--- src/rtl/digi_alarm_clock.sv ---
// 24-hour clock with N_ALARMS alarm channels, ring timeout and optional snooze.
// Define DIGI_ALARM_SNOOZE_EN to build the SNOOZE state and honour the snooze input.
module digi_alarm_clock #(
  parameter  int N_ALARMS       = 4,
  parameter  int SNOOZE_MIN     = 5,
  parameter  int RING_TIMEOUT_S = 60,
  localparam int IDXW           = (N_ALARMS > 1) ? $clog2(N_ALARMS) : 1
) (
  input  logic            clk,
  input  logic            rst_n,
  input  logic            tick_1hz,
  input  logic            set_time,
  input  logic [4:0]      set_hours,
  input  logic [5:0]      set_minutes,
  input  logic [5:0]      set_seconds,
  input  logic            alarm_wr,
  input  logic [IDXW-1:0] alarm_idx,
  input  logic [4:0]      alarm_hours_in,
  input  logic [5:0]      alarm_minutes_in,
  input  logic            alarm_en_in,
  input  logic            snooze,
  input  logic            dismiss,
  output logic [4:0]      hours,
  output logic [5:0]      minutes,
  output logic [5:0]      seconds,
  output logic            alarm_ring,
  output logic [IDXW-1:0] alarm_src
);

  localparam int RW = 10;

`ifdef DIGI_ALARM_SNOOZE_EN
  localparam int SNW          = 12;
  localparam int SNOOZE_TICKS = SNOOZE_MIN * 60;
  typedef enum logic [1:0] {IDLE, RING, SNOOZE} state_e;
  logic [SNW-1:0] snz_cnt_q;
`else
  typedef enum logic [1:0] {IDLE, RING} state_e;
  logic unused_snooze;
  assign unused_snooze = snooze;
`endif

  state_e          state_q;
  logic [RW-1:0]   ring_cnt_q;
  logic            alarm_ring_q;
  logic [IDXW-1:0] alarm_src_q;

  logic [4:0] hours_q, hours_d;
  logic [5:0] minutes_q, minutes_d;
  logic [5:0] seconds_q, seconds_d;

  logic [4:0] alm_h_q  [N_ALARMS];
  logic [5:0] alm_m_q  [N_ALARMS];
  logic       alm_en_q [N_ALARMS];

  logic            match_tick;
  logic            match;
  logic [IDXW-1:0] match_idx;

  always_comb begin
    hours_d   = hours_q;
    minutes_d = minutes_q;
    seconds_d = seconds_q;
    if (set_time) begin
      hours_d   = (set_hours   > 5'd23) ? 5'd0 : set_hours;
      minutes_d = (set_minutes > 6'd59) ? 6'd0 : set_minutes;
      seconds_d = (set_seconds > 6'd59) ? 6'd0 : set_seconds;
    end else if (tick_1hz) begin
      if (seconds_q == 6'd59) begin
        seconds_d = 6'd0;
        if (minutes_q == 6'd59) begin
          minutes_d = 6'd0;
          hours_d   = (hours_q == 5'd23) ? 5'd0 : hours_q + 5'd1;
        end else begin
          minutes_d = minutes_q + 6'd1;
        end
      end else begin
        seconds_d = seconds_q + 6'd1;
      end
    end
  end

  // Only a tick that rolls seconds to zero can match; scanning downward leaves the lowest index.
  assign match_tick = tick_1hz && !set_time && (seconds_q == 6'd59);

  always_comb begin
    match     = 1'b0;
    match_idx = '0;
    for (int i = N_ALARMS - 1; i >= 0; i--) begin
      if (alm_en_q[i] && alm_h_q[i] == hours_d && alm_m_q[i] == minutes_d) begin
        match     = match_tick;
        match_idx = IDXW'(i);
      end
    end
  end

  always_ff @(posedge clk or negedge rst_n) begin
    if (!rst_n) begin
      hours_q   <= '0;
      minutes_q <= '0;
      seconds_q <= '0;
    end else begin
      hours_q   <= hours_d;
      minutes_q <= minutes_d;
      seconds_q <= seconds_d;
    end
  end

  always_ff @(posedge clk or negedge rst_n) begin
    if (!rst_n) begin
      for (int i = 0; i < N_ALARMS; i++) begin
        alm_h_q[i]  <= '0;
        alm_m_q[i]  <= '0;
        alm_en_q[i] <= 1'b0;
      end
    end else if (alarm_wr) begin
      for (int i = 0; i < N_ALARMS; i++) begin
        if (alarm_idx == IDXW'(i)) begin
          alm_h_q[i]  <= alarm_hours_in;
          alm_m_q[i]  <= alarm_minutes_in;
          alm_en_q[i] <= alarm_en_in;
        end
      end
    end
  end

  // Dismiss outranks snooze, which outranks the ring timeout.
  always_ff @(posedge clk or negedge rst_n) begin
    if (!rst_n) begin
      state_q      <= IDLE;
      ring_cnt_q   <= '0;
      alarm_ring_q <= 1'b0;
      alarm_src_q  <= '0;
`ifdef DIGI_ALARM_SNOOZE_EN
      snz_cnt_q    <= '0;
`endif
    end else begin
      case (state_q)
        IDLE: begin
          if (match) begin
            state_q      <= RING;
            ring_cnt_q   <= '0;
            alarm_ring_q <= 1'b1;
            alarm_src_q  <= match_idx;
          end
        end
        RING: begin
          if (dismiss) begin
            state_q      <= IDLE;
            alarm_ring_q <= 1'b0;
`ifdef DIGI_ALARM_SNOOZE_EN
          end else if (snooze) begin
            state_q      <= SNOOZE;
            alarm_ring_q <= 1'b0;
            snz_cnt_q    <= '0;
`endif
          end else if (tick_1hz) begin
            if (ring_cnt_q == RW'(RING_TIMEOUT_S - 1)) begin
              state_q      <= IDLE;
              alarm_ring_q <= 1'b0;
            end else begin
              ring_cnt_q <= ring_cnt_q + RW'(1);
            end
          end
        end
`ifdef DIGI_ALARM_SNOOZE_EN
        SNOOZE: begin
          if (dismiss) begin
            state_q <= IDLE;
          end else if (tick_1hz) begin
            if (snz_cnt_q == SNW'(SNOOZE_TICKS - 1)) begin
              state_q      <= RING;
              ring_cnt_q   <= '0;
              alarm_ring_q <= 1'b1;
            end else begin
              snz_cnt_q <= snz_cnt_q + SNW'(1);
            end
          end
        end
`endif
        default: state_q <= IDLE;
      endcase
    end
  end

  assign hours      = hours_q;
  assign minutes    = minutes_q;
  assign seconds    = seconds_q;
  assign alarm_ring = alarm_ring_q;
  assign alarm_src  = alarm_src_q;

endmodule

--- config.mk ---
export PLATFORM = asap7
export DESIGN_NAME = digi_alarm_clock
export DESIGN_NICKNAME = d
export VERILOG_FILES = /design/src/rtl/digi_alarm_clock.sv
export SDC_FILE = /design/constraint.sdc
export NUM_CORES = 1
export LEC_CHECK = 0
export ABC_CLOCK_PERIOD_IN_PS = 1090
export BUFFER_PORTS_ARGS = -buffer_cell BUFx2_ASAP7_75t_R
export CAP_MARGIN = 30
export CORE_ASPECT_RATIO = 0.75
export CORE_UTILIZATION = 40
export CORNER = WC
export CTS_CLUSTER_SIZE = 14
export DETAILED_ROUTE_END_ITERATION = 16
export GPL_ROUTABILITY_DRIVEN = 0
export PLACE_DENSITY_LB_ADDON = 0.12
export SYNTH_ARGS = -nofsm -noshare
export SYNTH_HDL_FRONTEND = slang
export SYNTH_SLANG_ARGS = --single-unit
--- constraint.sdc ---
# times in ps, capacitances in fF
create_clock -name clk -period 1090 [get_ports clk]
set_clock_uncertainty 15 [all_clocks]
set_input_delay 54.5 -clock clk [delete_from_list [all_inputs] [get_ports clk]]
set_output_delay 54.5 -clock clk [all_outputs]
set_load 2 [all_outputs]
==> flow_summary.json, run 1 <==
{
  "outcome": "finished clean",
  "ioPinCount": 58,
  "drcViolationCount": 0,
  "grt_pass1_vias": 5191,
  "synthesis.instances": 542,
  "via_count": 5757,
  "die_area_sq_um": 244,
  "cts-root-buf": "BUFx4",
  "startpoint_type": "flip-flop",
  "antenna_cells": 0,
  "grt_pass1_wl_mm": 2.67,
  "initial_utilization_pct": 40.7,
  "top_usage_layer": "M2",
  "cp_max_fo": 13,
  "placedCellCount": 734,
  "grt_overflow": 0,
  "synth_top_area_share_pct": 40.0,
  "area_growth_syn_to_layout_pct": 16.3,
  "grt_max_degree": 42,
  "cp.arrival_ps": 968,
  "htree_num_levels": 3,
  "io_buffers": 56,
  "path_cells": "OR2x2 -> OR5x1 -> OR4x1 -> AO32x1 -> XNOR2x1 -> OR4x1 -> OR4x1 -> AO21x1 -> AO33x2 -> AO21x2",
  "leakage_nw": 756,
  "die_w_um": 17.7,
  "track_usage_pct": 8.48,
  "ys_async_sr_fraction_pct": 100,
  "cts_buffer_depth": 2,
  "final_util_pct": 47.3,
  "use_m3_pct": 15.6,
  "tightestPinTransition_ps": 240,
  "vdd.ir_drop.worst_v": 0.000783,
  "min_path_type": "in -> reg",
  "dp_hpwl_mm": 1.26,
  "wire_per_inst_um": 2.17,
  "viasPerCell": 7.31,
  "nNetsFinal": 735,
  "worstPathRequired_ps": 1167,
  "synth_area_leaders": "DFFASRHQNx1, AO21x1, NOR2x1, XNOR2x2, INVx1",
  "tns_ps": 0,
  "cts_tree": "done",
  "yosysTopAreaCell": "DFFASRHQNx1",
  "grt_use_m4_pct": 2.13,
  "finalSetupViolations": 0,
  "clock-sinks": 78,
  "design_power_total_w": 0.000173,
  "drive_above_1_share_pct": 27.9,
  "die_h_um": 13.8,
  "syn_area_sq_um": 74.0,
  "synth_most_common_cell": "DFFASRHQNx1",
  "yosysSeqAreaShare_pct": 40.0,
  "row_count": 43,
  "critPathSlowestCell": "OR5x1",
  "wl_m2_um": 751,
  "criticalPathCategory": "reg -> reg",
  "fillers": 968,
  "end_kind": "flip-flop",
  "rsz0062_at_grt": "false",
  "period_share_pct": 81.8,
  "synthTopCellsByCount": "DFFASRHQNx1, AO21x1, NOR2x1, INVx1",
  "yosysUniqueCellTypes": 43,
  "synthFlopType": "DFFASRHQNx1",
  "yosys_warnings": 1,
  "routed-wl-m4_um": 136,
  "slew_viol_final": 0,
  "fmax_mhz": 1120,
  "final-hold-violation-count": 0,
  "crit_top_cell": "OR4x1",
  "cts_buffers": 9,
  "clk_pin_slew_ps": 40,
  "drtIter0Drc": 102,
  "post_synth.cell_area_avg_sq_um": 0.136,
  "fin_crit_ps": 891,
  "wl_m3_um": 783,
  "routed_wl_mm": 1.71,
  "power_density_nw_per_um2": 2010,
  "clk_latency_ps": 97,
  "max_slew_margin_pct": 24.9,
  "m2_usage_pct": 21.9,
  "cap_violations": 0,
  "ant_nets": 0,
  "slowest_delay_ps": 134,
  "core_sq_um": 182,
  "synth_seq_cells": 78,
  "layout.cells.non_filler": 788,
  "first_pass_iters": 3
}
==> path summary, 6_finish.rpt <==
| check | depth (start not counted) | end | slack [ps] | startpoint |
|---|---|---|---|---|
| worst max-delay path | 10 | ring_cnt_q[9] | 199 | seconds[0] |
| worst min-delay path | 3 | alm_h_q[16] | 4 | alarm_hours_in[1] |
| worst max register to register | 10 | ring_cnt_q[9] | 199 | seconds[0] |
| worst min register to register | 2 | alarm_src[1] | 92 | alarm_src[1] |
| max in group asynchronous | 4 | alm_h_q[3] | 840 | rst_n |
| min in group asynchronous | 3 | alm_m_q[5] | 16 | rst_n |
==> stage by stage <==
stage               hold slack (ps)  worst slack, ps  cell area, sq um
floorplan                      11.3              301              77.3
global placement               81.1              202              81.5
detailed placement             81.4              198              81.5
CTS                           0.168              204              85.5
global route                  0.179              181              86.0
finish                         4.03              199              86.0
==> report_power, final <==
group          switching (W)  internal [W]  leakage [nW]  total (W)
combinational      0.0000261     0.0000309           552  0.0000575
clock              0.0000254     0.0000148          24.8  0.0000403
sequential         0.0000114     0.0000636           179  0.0000752
total              0.0000629      0.000109           756   0.000173
==> placed cells by master (no fill, tap or decap), types with 7 or more instances in the layout <==
master,instances
AND5x1,12
AND2x2,13
AND3x1,24
NOR2x1,64
BUFx2,100
OR4x1,16
OR3x1,24
DFFASRHQNx1,78
XNOR2x2,16
TIEHIx1,78
INVx1,57
OR2x2,13
AO32x1,17
BUFx4,9
NAND2x1,16
AND4x1,17
AO21x1,69
XOR2x2,8
OA21x2,7
==> critical path, delay by kind of cell (launching register included) <==
kind	cells	cell delay, ps
AND/OR/NAND/NOR	5	408
XOR/XNOR	1	50
flip-flops	1	131
AO/OA/AOI/OAI	4	277
==> per-layer routing <==
| metal | part of all wire, % | vias to the layer above |
|---|---|---|
| M1 | - | 2150 |
| M4 | 8.0 | 40 |
| M7 | 0 | - |
| M5 | 2.2 | 0 |
| M3 | 46 | 323 |
| M2 | 44 | 3244 |
| M6 | 0 | 0 |
==> cell families after synthesis <==
kind of cell,after synthesis,share of synthesized area (%)
AOI/OAI and AO/OA,135,20.5
buffers and inverters,94,7.61
other,1,0.0591
xor gates and xnor gates,25,5.44
and+or+nand+nor,209,26.4
DFF,78,40.0
==> sequential cells by signal (all words and copies together), names as in the netlist <==
| register | flops |
|---|---|
| alarm_src | 2 |
| minutes | 6 |
| alm_h_q | 20 |
| seconds | 6 |
| alm_en_q | 4 |
| alm_m_q | 24 |
| hours | 5 |
| ring_cnt_q | 10 |
| alarm_ring | 1 |
==> repair_timing <==
| item | CTS | global route |
|---|---|---|
| hold buffers | 30 | 8 |
| setup buffers | 0 | 0 |
| endpoints found under the setup margin | 0 | 0 |
| gates resized for setup | 0 | 0 |
| endpoints found under the hold margin | 99 | 19 |
==> area by class of cell <==
cell class              count  area [sq um]  area share, %
flip-flops and latches     78          29.6           34.4
multi-input cells         369          38.7           45.0
tie cells                  78          3.41           3.97
inverters                  61          2.78           3.24
well taps                  86          2.51           2.91
clock inverters             6         0.758          0.881
repair buffers            100          7.30           8.49
clock buffers              10         0.991           1.15
(Power assumes the default switching activity.)
==> run 2, diff against run 1 <==
--- a/config.mk
+++ b/config.mk
@@ -5,7 +5,8 @@
 export SDC_FILE = /design/constraint.sdc
 export NUM_CORES = 1
 export LEC_CHECK = 0
-export ABC_CLOCK_PERIOD_IN_PS = 1090
+export ABC_AREA = 1
+export ABC_CLOCK_PERIOD_IN_PS = 730
 export BUFFER_PORTS_ARGS = -buffer_cell BUFx2_ASAP7_75t_R
 export CAP_MARGIN = 30
 export CORE_ASPECT_RATIO = 0.75
==> constraint.sdc (replaced) <==
# times in ps, capacitances in fF
create_clock -name clk -period 730 [get_ports clk]
set_clock_uncertainty 15 [all_clocks]
set_input_delay 36.5 -clock clk [delete_from_list [all_inputs] [get_ports clk]]
set_output_delay 36.5 -clock clk [all_outputs]
set_load 2 [all_outputs]
==> run 2 against run 1 <==
Effect of this change:
- the flow now finishes with violations (negative hold slack)
- cell count is 23% higher
- routed wire length is 6.3% higher
- first-iteration DRC count is 15% higher
- total power is 62% higher
- sequential power is 45% higher
- flip-flop and latch count stayed put
- fmax is 26% higher
- critical path depth is 4 higher
- synthesized cell count is 24% higher
- non-clock buffer count is 41 higher
- combinational power is 93% higher
- area after synthesis is 17% higher
==> flow_summary.json, run 2 <==
{
  "top_usage_layer": "M2",
  "post_synth.cell_area_avg_sq_um": 0.129,
  "initial_utilization_pct": 41.2,
  "min_path_type": "in -> async",
  "largest_register_ffs": 24,
  "fin_crit_ps": 706,
  "row_count": 46,
  "drive_above_1_share_pct": 28.7,
  "grt_pass1_vias": 5898,
  "startpoint_type": "flip-flop",
  "tightestPinTransition_ps": 247,
  "finalSetupViolations": 0,
  "final-hold-violation-count": 2,
  "yosys_warnings": 1,
  "ant_nets": 0,
  "placedCellCount": 900,
  "fin_hold_ws_ps": -1.07,
  "dp_hpwl_mm": 1.41,
  "syn_area_sq_um": 86.7,
  "grt_pass1_wl_mm": 2.87,
  "die_w_um": 19.0,
  "antenna_cells": 0,
  "period_share_pct": 96.7,
  "synthFlopType": "DFFASRHQNx1",
  "outcome": "complete, but fails checks",
  "use_m3_pct": 15.1,
  "via_count": 6269,
  "grt_use_m4_pct": 1.89,
  "synth_top_area_share_pct": 34.1,
  "die_area_sq_um": 280,
  "reg.largest.list": "alm_m_q (24), alm_h_q (20), ring_cnt_q (10)",
  "vdd.ir_drop.worst_v": 0.000927,
  "cp_max_fo": 7,
  "core_sq_um": 211,
  "leakage_nw": 936,
  "wire_per_inst_um": 1.87,
  "final_common_cell": "BUFx2",
  "multiInputGateArea_sq_um": 50.8,
  "fmax_mhz": 1420,
  "final_cell_mix": "BUFx2, NOR2x1, INVx1",
  "layout_setup_ws_ps": 24.2,
  "design_power_total_w": 0.000279,
  "fillers": 1157,
  "clk_pin_slew_ps": 40,
  "end_kind": "flip-flop",
  "nNetsFinal": 912,
  "critPathSlowestCell": "DFFASRHQNx1",
  "yosysTopAreaCell": "DFFASRHQNx1",
  "ys_async_sr_fraction_pct": 100,
  "fin_area_sq_um": 103,
  "synthTopCellsByCount": "NOR2x1, INVx1, NAND2x1, DFFASRHQNx1, AO21x1",
  "synthesis.instances": 670,
  "critical-path-top-delay-family": "simple AND/OR/NAND/NOR gates",
  "yosysSeqAreaShare_pct": 34.1,
  "synth_seq_cells": 78,
  "cts_buffer_depth": 2,
  "clock-sinks": 78,
  "synth_most_common_cell": "NOR2x1",
  "crit_top_cell": "OAI21x1",
  "cts-root-buf": "BUFx4",
  "ioPinCount": 58,
  "cap_violations": 0,
  "slowest_delay_ps": 117,
  "max_slew_margin_pct": 22.8,
  "placed_area_sq_um": 97.2,
  "worst-path-buf-inv": 1,
  "clk_latency_ps": 95,
  "layout.cells.non_filler": 970,
  "worstPathRequired_ps": 781,
  "track_usage_pct": 8.08,
  "viasPerCell": 6.46,
  "cts_buffers": 9,
  "io_buffers": 56,
  "synth_area_leaders": "DFFASRHQNx1, NOR2x1, NAND2x1, NAND3x1, OAI21x1",
  "area_growth_syn_to_layout_pct": 19.0,
  "cts_tree": "done",
  "seqCellArea_sq_um": 29.6,
  "path_cells": "INVx4 -> NOR2x2 -> NAND3x2 -> NOR2x2 -> NAND3x2 -> OAI21x1 -> OAI21x1 -> XNOR2x2 -> NOR2x1 -> AND3x1 -> OAI21x1 -> NAND2x2 -> OAI21x1 -> NAND2x2",
  "top_register": "alm_m_q",
  "drtIter0Drc": 117,
  "cp.arrival_ps": 757,
  "rsz0062_at_grt": "true",
  "slew_viol_final": 0,
  "first_pass_iters": 3,
  "power_density_nw_per_um2": 2710,
  "grt_max_degree": 50,
  "grt_overflow": 0,
  "violations": "negative hold slack",
  "yosysUniqueCellTypes": 36,
  "criticalPathCategory": "reg -> reg",
  "die_h_um": 14.7,
  "drcViolationCount": 0,
  "routed_wl_mm": 1.82,
  "dp_slack_ps": 16.6,
  "htree_num_levels": 3,
  "m2_usage_pct": 20.9
}
## run 2: worst register-to-register path, stage delays in order (launching register included)
cell,delay [ps]
DFFASRHQNx1,117
INVx4,32
NOR2x2,24
NAND3x2,53
NOR2x2,34
NAND3x2,28
OAI21x1,20
OAI21x1,64
XNOR2x2,78
NOR2x1,24
AND3x1,49
OAI21x1,34
NAND2x2,52
OAI21x1,31
NAND2x2,23
## run 2: cell type report
type | count | area share [%]
tie | 78 | 3.31
clock buffer | 10 | 1.06
inverter | 98 | 4.35
clock inverter | 5 | 0.410
timing repair buffer | 141 | 10.3
multi-input combinational | 468 | 49.3
sequential | 78 | 28.7
tap | 92 | 2.60
## run 2: path summary, 6_finish.rpt
kind                               from             to  slack (ps)  depth (start not counted)
hold / removal                    rst_n     alm_h_q[2]          -1                          3
hold reg to reg            alarm_src[1]   alarm_src[1]          80                          1
setup / recovery             seconds[2]  ring_cnt_q[5]          24                         14
min in group clk                dismiss     alarm_ring           5                          6
max in group asynchronous         rst_n     minutes[5]         623                          3
setup reg to reg             seconds[2]  ring_cnt_q[5]          24                         14
## run 2: per-layer routing
metal,share of wire [%],routed length (um)
M7,0,0
M6,0,0
M5,1.6,29
M4,6.2,112
M3,46,832
M2,46,843
## run 2: repair_timing
item                                   in CTS  in global routing
endpoints found under the hold margin      90                  1
hold buffers                               45                  1
setup buffers                               0                  8
setup endpoints to repair                   0                 11
resized for setup                           0                  4
## run 2: power by group
part	internal (W)	switching (W)	total [W]
Sequential	0.0000940	0.0000147	0.000109
Combinational	0.0000508	0.0000590	0.000111
Clock	0.0000236	0.0000364	0.0000600
Total	0.000168	0.000110	0.000279
## run 2: cell families (layout without fill, tap and decap cells)
logic type      Yosys count  in the layout  share of synthesized area (%)
other cells               1             78                         0.0505
xor+xnor                 27             27                           5.01
flops                    78             78                           34.1
buf+inv                 124            254                           7.65
simple gates            290            291                           34.6
compound gates          150            150                           18.6
## run 2: stage by stage
step / utilization (%) / setup TNS [ps] / hold WS, ps
global route: 49.0 / -28.4 / 0.154
floorplan: - / 0 / -6.75
CTS: 48.4 / 0 / 0.515
global placement: 46.2 / 0 / 48.7
finish: 49.0 / 0 / -1.07
detailed placement: 46.2 / 0 / 49.1
==> run 3, diff against run 2 <==
==> constraint.sdc (replaced) <==
# times in ps, capacitances in fF
create_clock -name clk -period 730 [get_ports clk]
set_clock_uncertainty 15 [all_clocks]
set_input_delay 36.5 -clock clk [delete_from_list [all_inputs] [get_ports clk]]
set_output_delay 36.5 -clock clk [all_outputs]
set_load 10 [all_outputs]
==> run 3 against run 2 <==
Effect of this change:
- worst hold slack improved by 6.1 ps
- cell count rose by 2.2%
- routed wire length rose by 2.8%
- total power rose by 7.3%
- the run now ends clean
- combinational power rose by 12%
- first-iteration DRC count rose by 23%
- setup slack got worse by 4.7 ps
- core utilization rose by 0.98 points
- via count rose by 1.8%
- sequential power barely moved
- die area did not move
==> flow_summary.json, run 3 (synthesized netlist as in run 2, its figures left out) <==
{
  "outcome": "finished clean",
  "final_common_cell": "BUFx2",
  "grt_pass1_vias": 5890,
  "die_area_sq_um": 280,
  "startpoint_type": "flip-flop",
  "fin_crit_ps": 711,
  "via_count": 6381,
  "initial_utilization_pct": 41.2,
  "grt_pass1_wl_mm": 2.94,
  "reg.largest.list": "alm_m_q (24), alm_h_q (20), ring_cnt_q (10)",
  "finalSetupViolations": 0,
  "drive_above_1_share_pct": 30.6,
  "critical-path-top-delay-family": "simple AND/OR/NAND/NOR gates",
  "worst-path-stages": 17,
  "largest_register_ffs": 24,
  "worstReg2RegEnd": "ring_cnt_q[7]",
  "grt_overflow": 0,
  "worst-path-buf-inv": 3,
  "top_register": "alm_m_q",
  "viasPerCell": 6.44,
  "io_buffers": 56,
  "core_sq_um": 211,
  "clk_latency_ps": 97,
  "leakage_nw": 976,
  "slowest_delay_ps": 117,
  "max_slew_margin_pct": 22.2,
  "dp_hpwl_mm": 1.43,
  "grt_max_degree": 50,
  "worstPathRequired_ps": 783,
  "r2r-start": "seconds[2]",
  "cts_buffer_depth": 2,
  "cts-root-buf": "BUFx4",
  "row_count": 46,
  "wire_per_inst_um": 1.88,
  "final-hold-violation-count": 0,
  "period_share_pct": 97.3,
  "die_w_um": 19.0,
  "worstHoldEndpoint": "seconds[0]",
  "final_util_pct": 50.0,
  "routed_wl_mm": 1.87,
  "tightestPinTransition_ps": 249,
  "final_cell_mix": "BUFx2, NOR2x1, INVx1",
  "clk_pin_slew_ps": 41,
  "regToRegSetupSlack_ps": 19,
  "slew_viol_final": 0,
  "power_density_nw_per_um2": 2850,
  "ioPinCount": 58,
  "ff2ff_path_depth": 17,
  "antenna_cells": 0,
  "cp_max_fo": 7,
  "fin_hold_ws_ps": 4.99,
  "nNetsFinal": 932,
  "cp.arrival_ps": 763,
  "min_path_type": "in -> reg",
  "cap_violations": 0,
  "area_growth_syn_to_layout_pct": 21.4,
  "drtIter0Drc": 144,
  "clock-sinks": 78,
  "die_h_um": 14.7,
  "ant_nets": 0,
  "cts_buffers": 9,
  "criticalPathCategory": "reg -> reg",
  "end_kind": "flip-flop",
  "fmax_mhz": 1410,
  "cts_tree": "done",
  "htree_num_levels": 3,
  "rsz0062_at_grt": "true",
  "first_pass_iters": 3,
  "vdd.ir_drop.worst_v": 0.000998,
  "critPathSlowestCell": "DFFASRHQNx1",
  "min_delay_path_depth": 3,
  "drcViolationCount": 0,
  "path_cells": "INVx4 -> NOR2x2 -> NAND3x2 -> NOR2x2 -> AOI21x1 -> OAI21x1 -> BUFx2 -> NOR2x1 -> NOR2x1 -> NAND2x1 -> NOR3x1 -> NAND3x1 -> NAND2x1 -> OAI21x1 -> BUFx6f -> NAND3x1 -> NAND2x2",
  "track_usage_pct": 8.25,
  "holdCritStartpoint": "set_time"
}
## run 3: cell types whose count changed in the layout (fill, tap and decap cells not counted), sizes merged
cell,before,now
BUF,151,172
## run 3: area by class of cell
cell class                 instances  area (sq um)
sequential                        78          29.6
timing repair buffer             161          12.3
fill                            1128           105
tap                               92          2.68
inverter                          98          4.51
clock inverter                     5         0.496
tie                               78          3.41
multi-input combinational        468          50.9
clock buffer                      11          1.30
## run 3: per-layer routing
layer	routed length (um)	global-route usage, %	vias up
M1	-	-	2494
M2	865	21.6	3570
M3	850	15.2	284
M4	120	1.94	33
M5	32	1.52	0
M6	0	0	0
M7	0	0	-
## run 3: timing repair
action,4_1_cts,5_1_grt
hold buffers,45,2
endpoints found under the hold margin,107,3
endpoints found under the setup margin,0,11
setup buffers,0,22
## run 3: power breakdown
part | internal [W] | total (W) | switching (W)
Sequential | 0.0000939 | 0.000108 | 0.0000142
Clock | 0.0000288 | 0.0000677 | 0.0000389
Combinational | 0.0000539 | 0.000124 | 0.0000692
Total | 0.000177 | 0.000300 | 0.000122
## run 3: worst reg2reg max path, stage by stage (launching register included)
cell         delay (ps)
DFFASRHQNx1         117
INVx4                33
NOR2x2               27
NAND3x2              47
NOR2x2               48
AOI21x1              28
OAI21x1              33
BUFx2                50
NOR2x1               29
NOR2x1               27
NAND2x1              23
NOR3x1               32
NAND3x1              27
NAND2x1              21
OAI21x1              35
BUFx6f               44
NAND3x1              25
NAND2x2              25
## run 3: worst max path at each step
stage	start	to	slack [ps]
floorplan	hours[0]	ring_cnt_q[6]	3
global placement	seconds[0]	ring_cnt_q[4]	22
detailed placement	seconds[3]	ring_cnt_q[8]	13
CTS	seconds[0]	ring_cnt_q[0]	6
global route	seconds[2]	ring_cnt_q[8]	-7
finish	seconds[2]	ring_cnt_q[7]	19
## run 3: through the flow
step | power (W) | instances | cell area (sq um) | setup TNS (ps) | setup slack [ps]
after detailed placement | 0.000226 | 904 | 97.4 | 0 | 13.2
after global placement | 0.000225 | 904 | 97.4 | 0 | 22.0
after CTS | 0.000297 | 965 | 103 | 0 | 6.00
final | 0.000300 | 991 | 105 | 0 | 19.4
after floorplan | 0.000206 | 747 | 90.1 | 0 | 3.19
after global routing | 0.000312 | 991 | 105 | -32.9 | -6.68
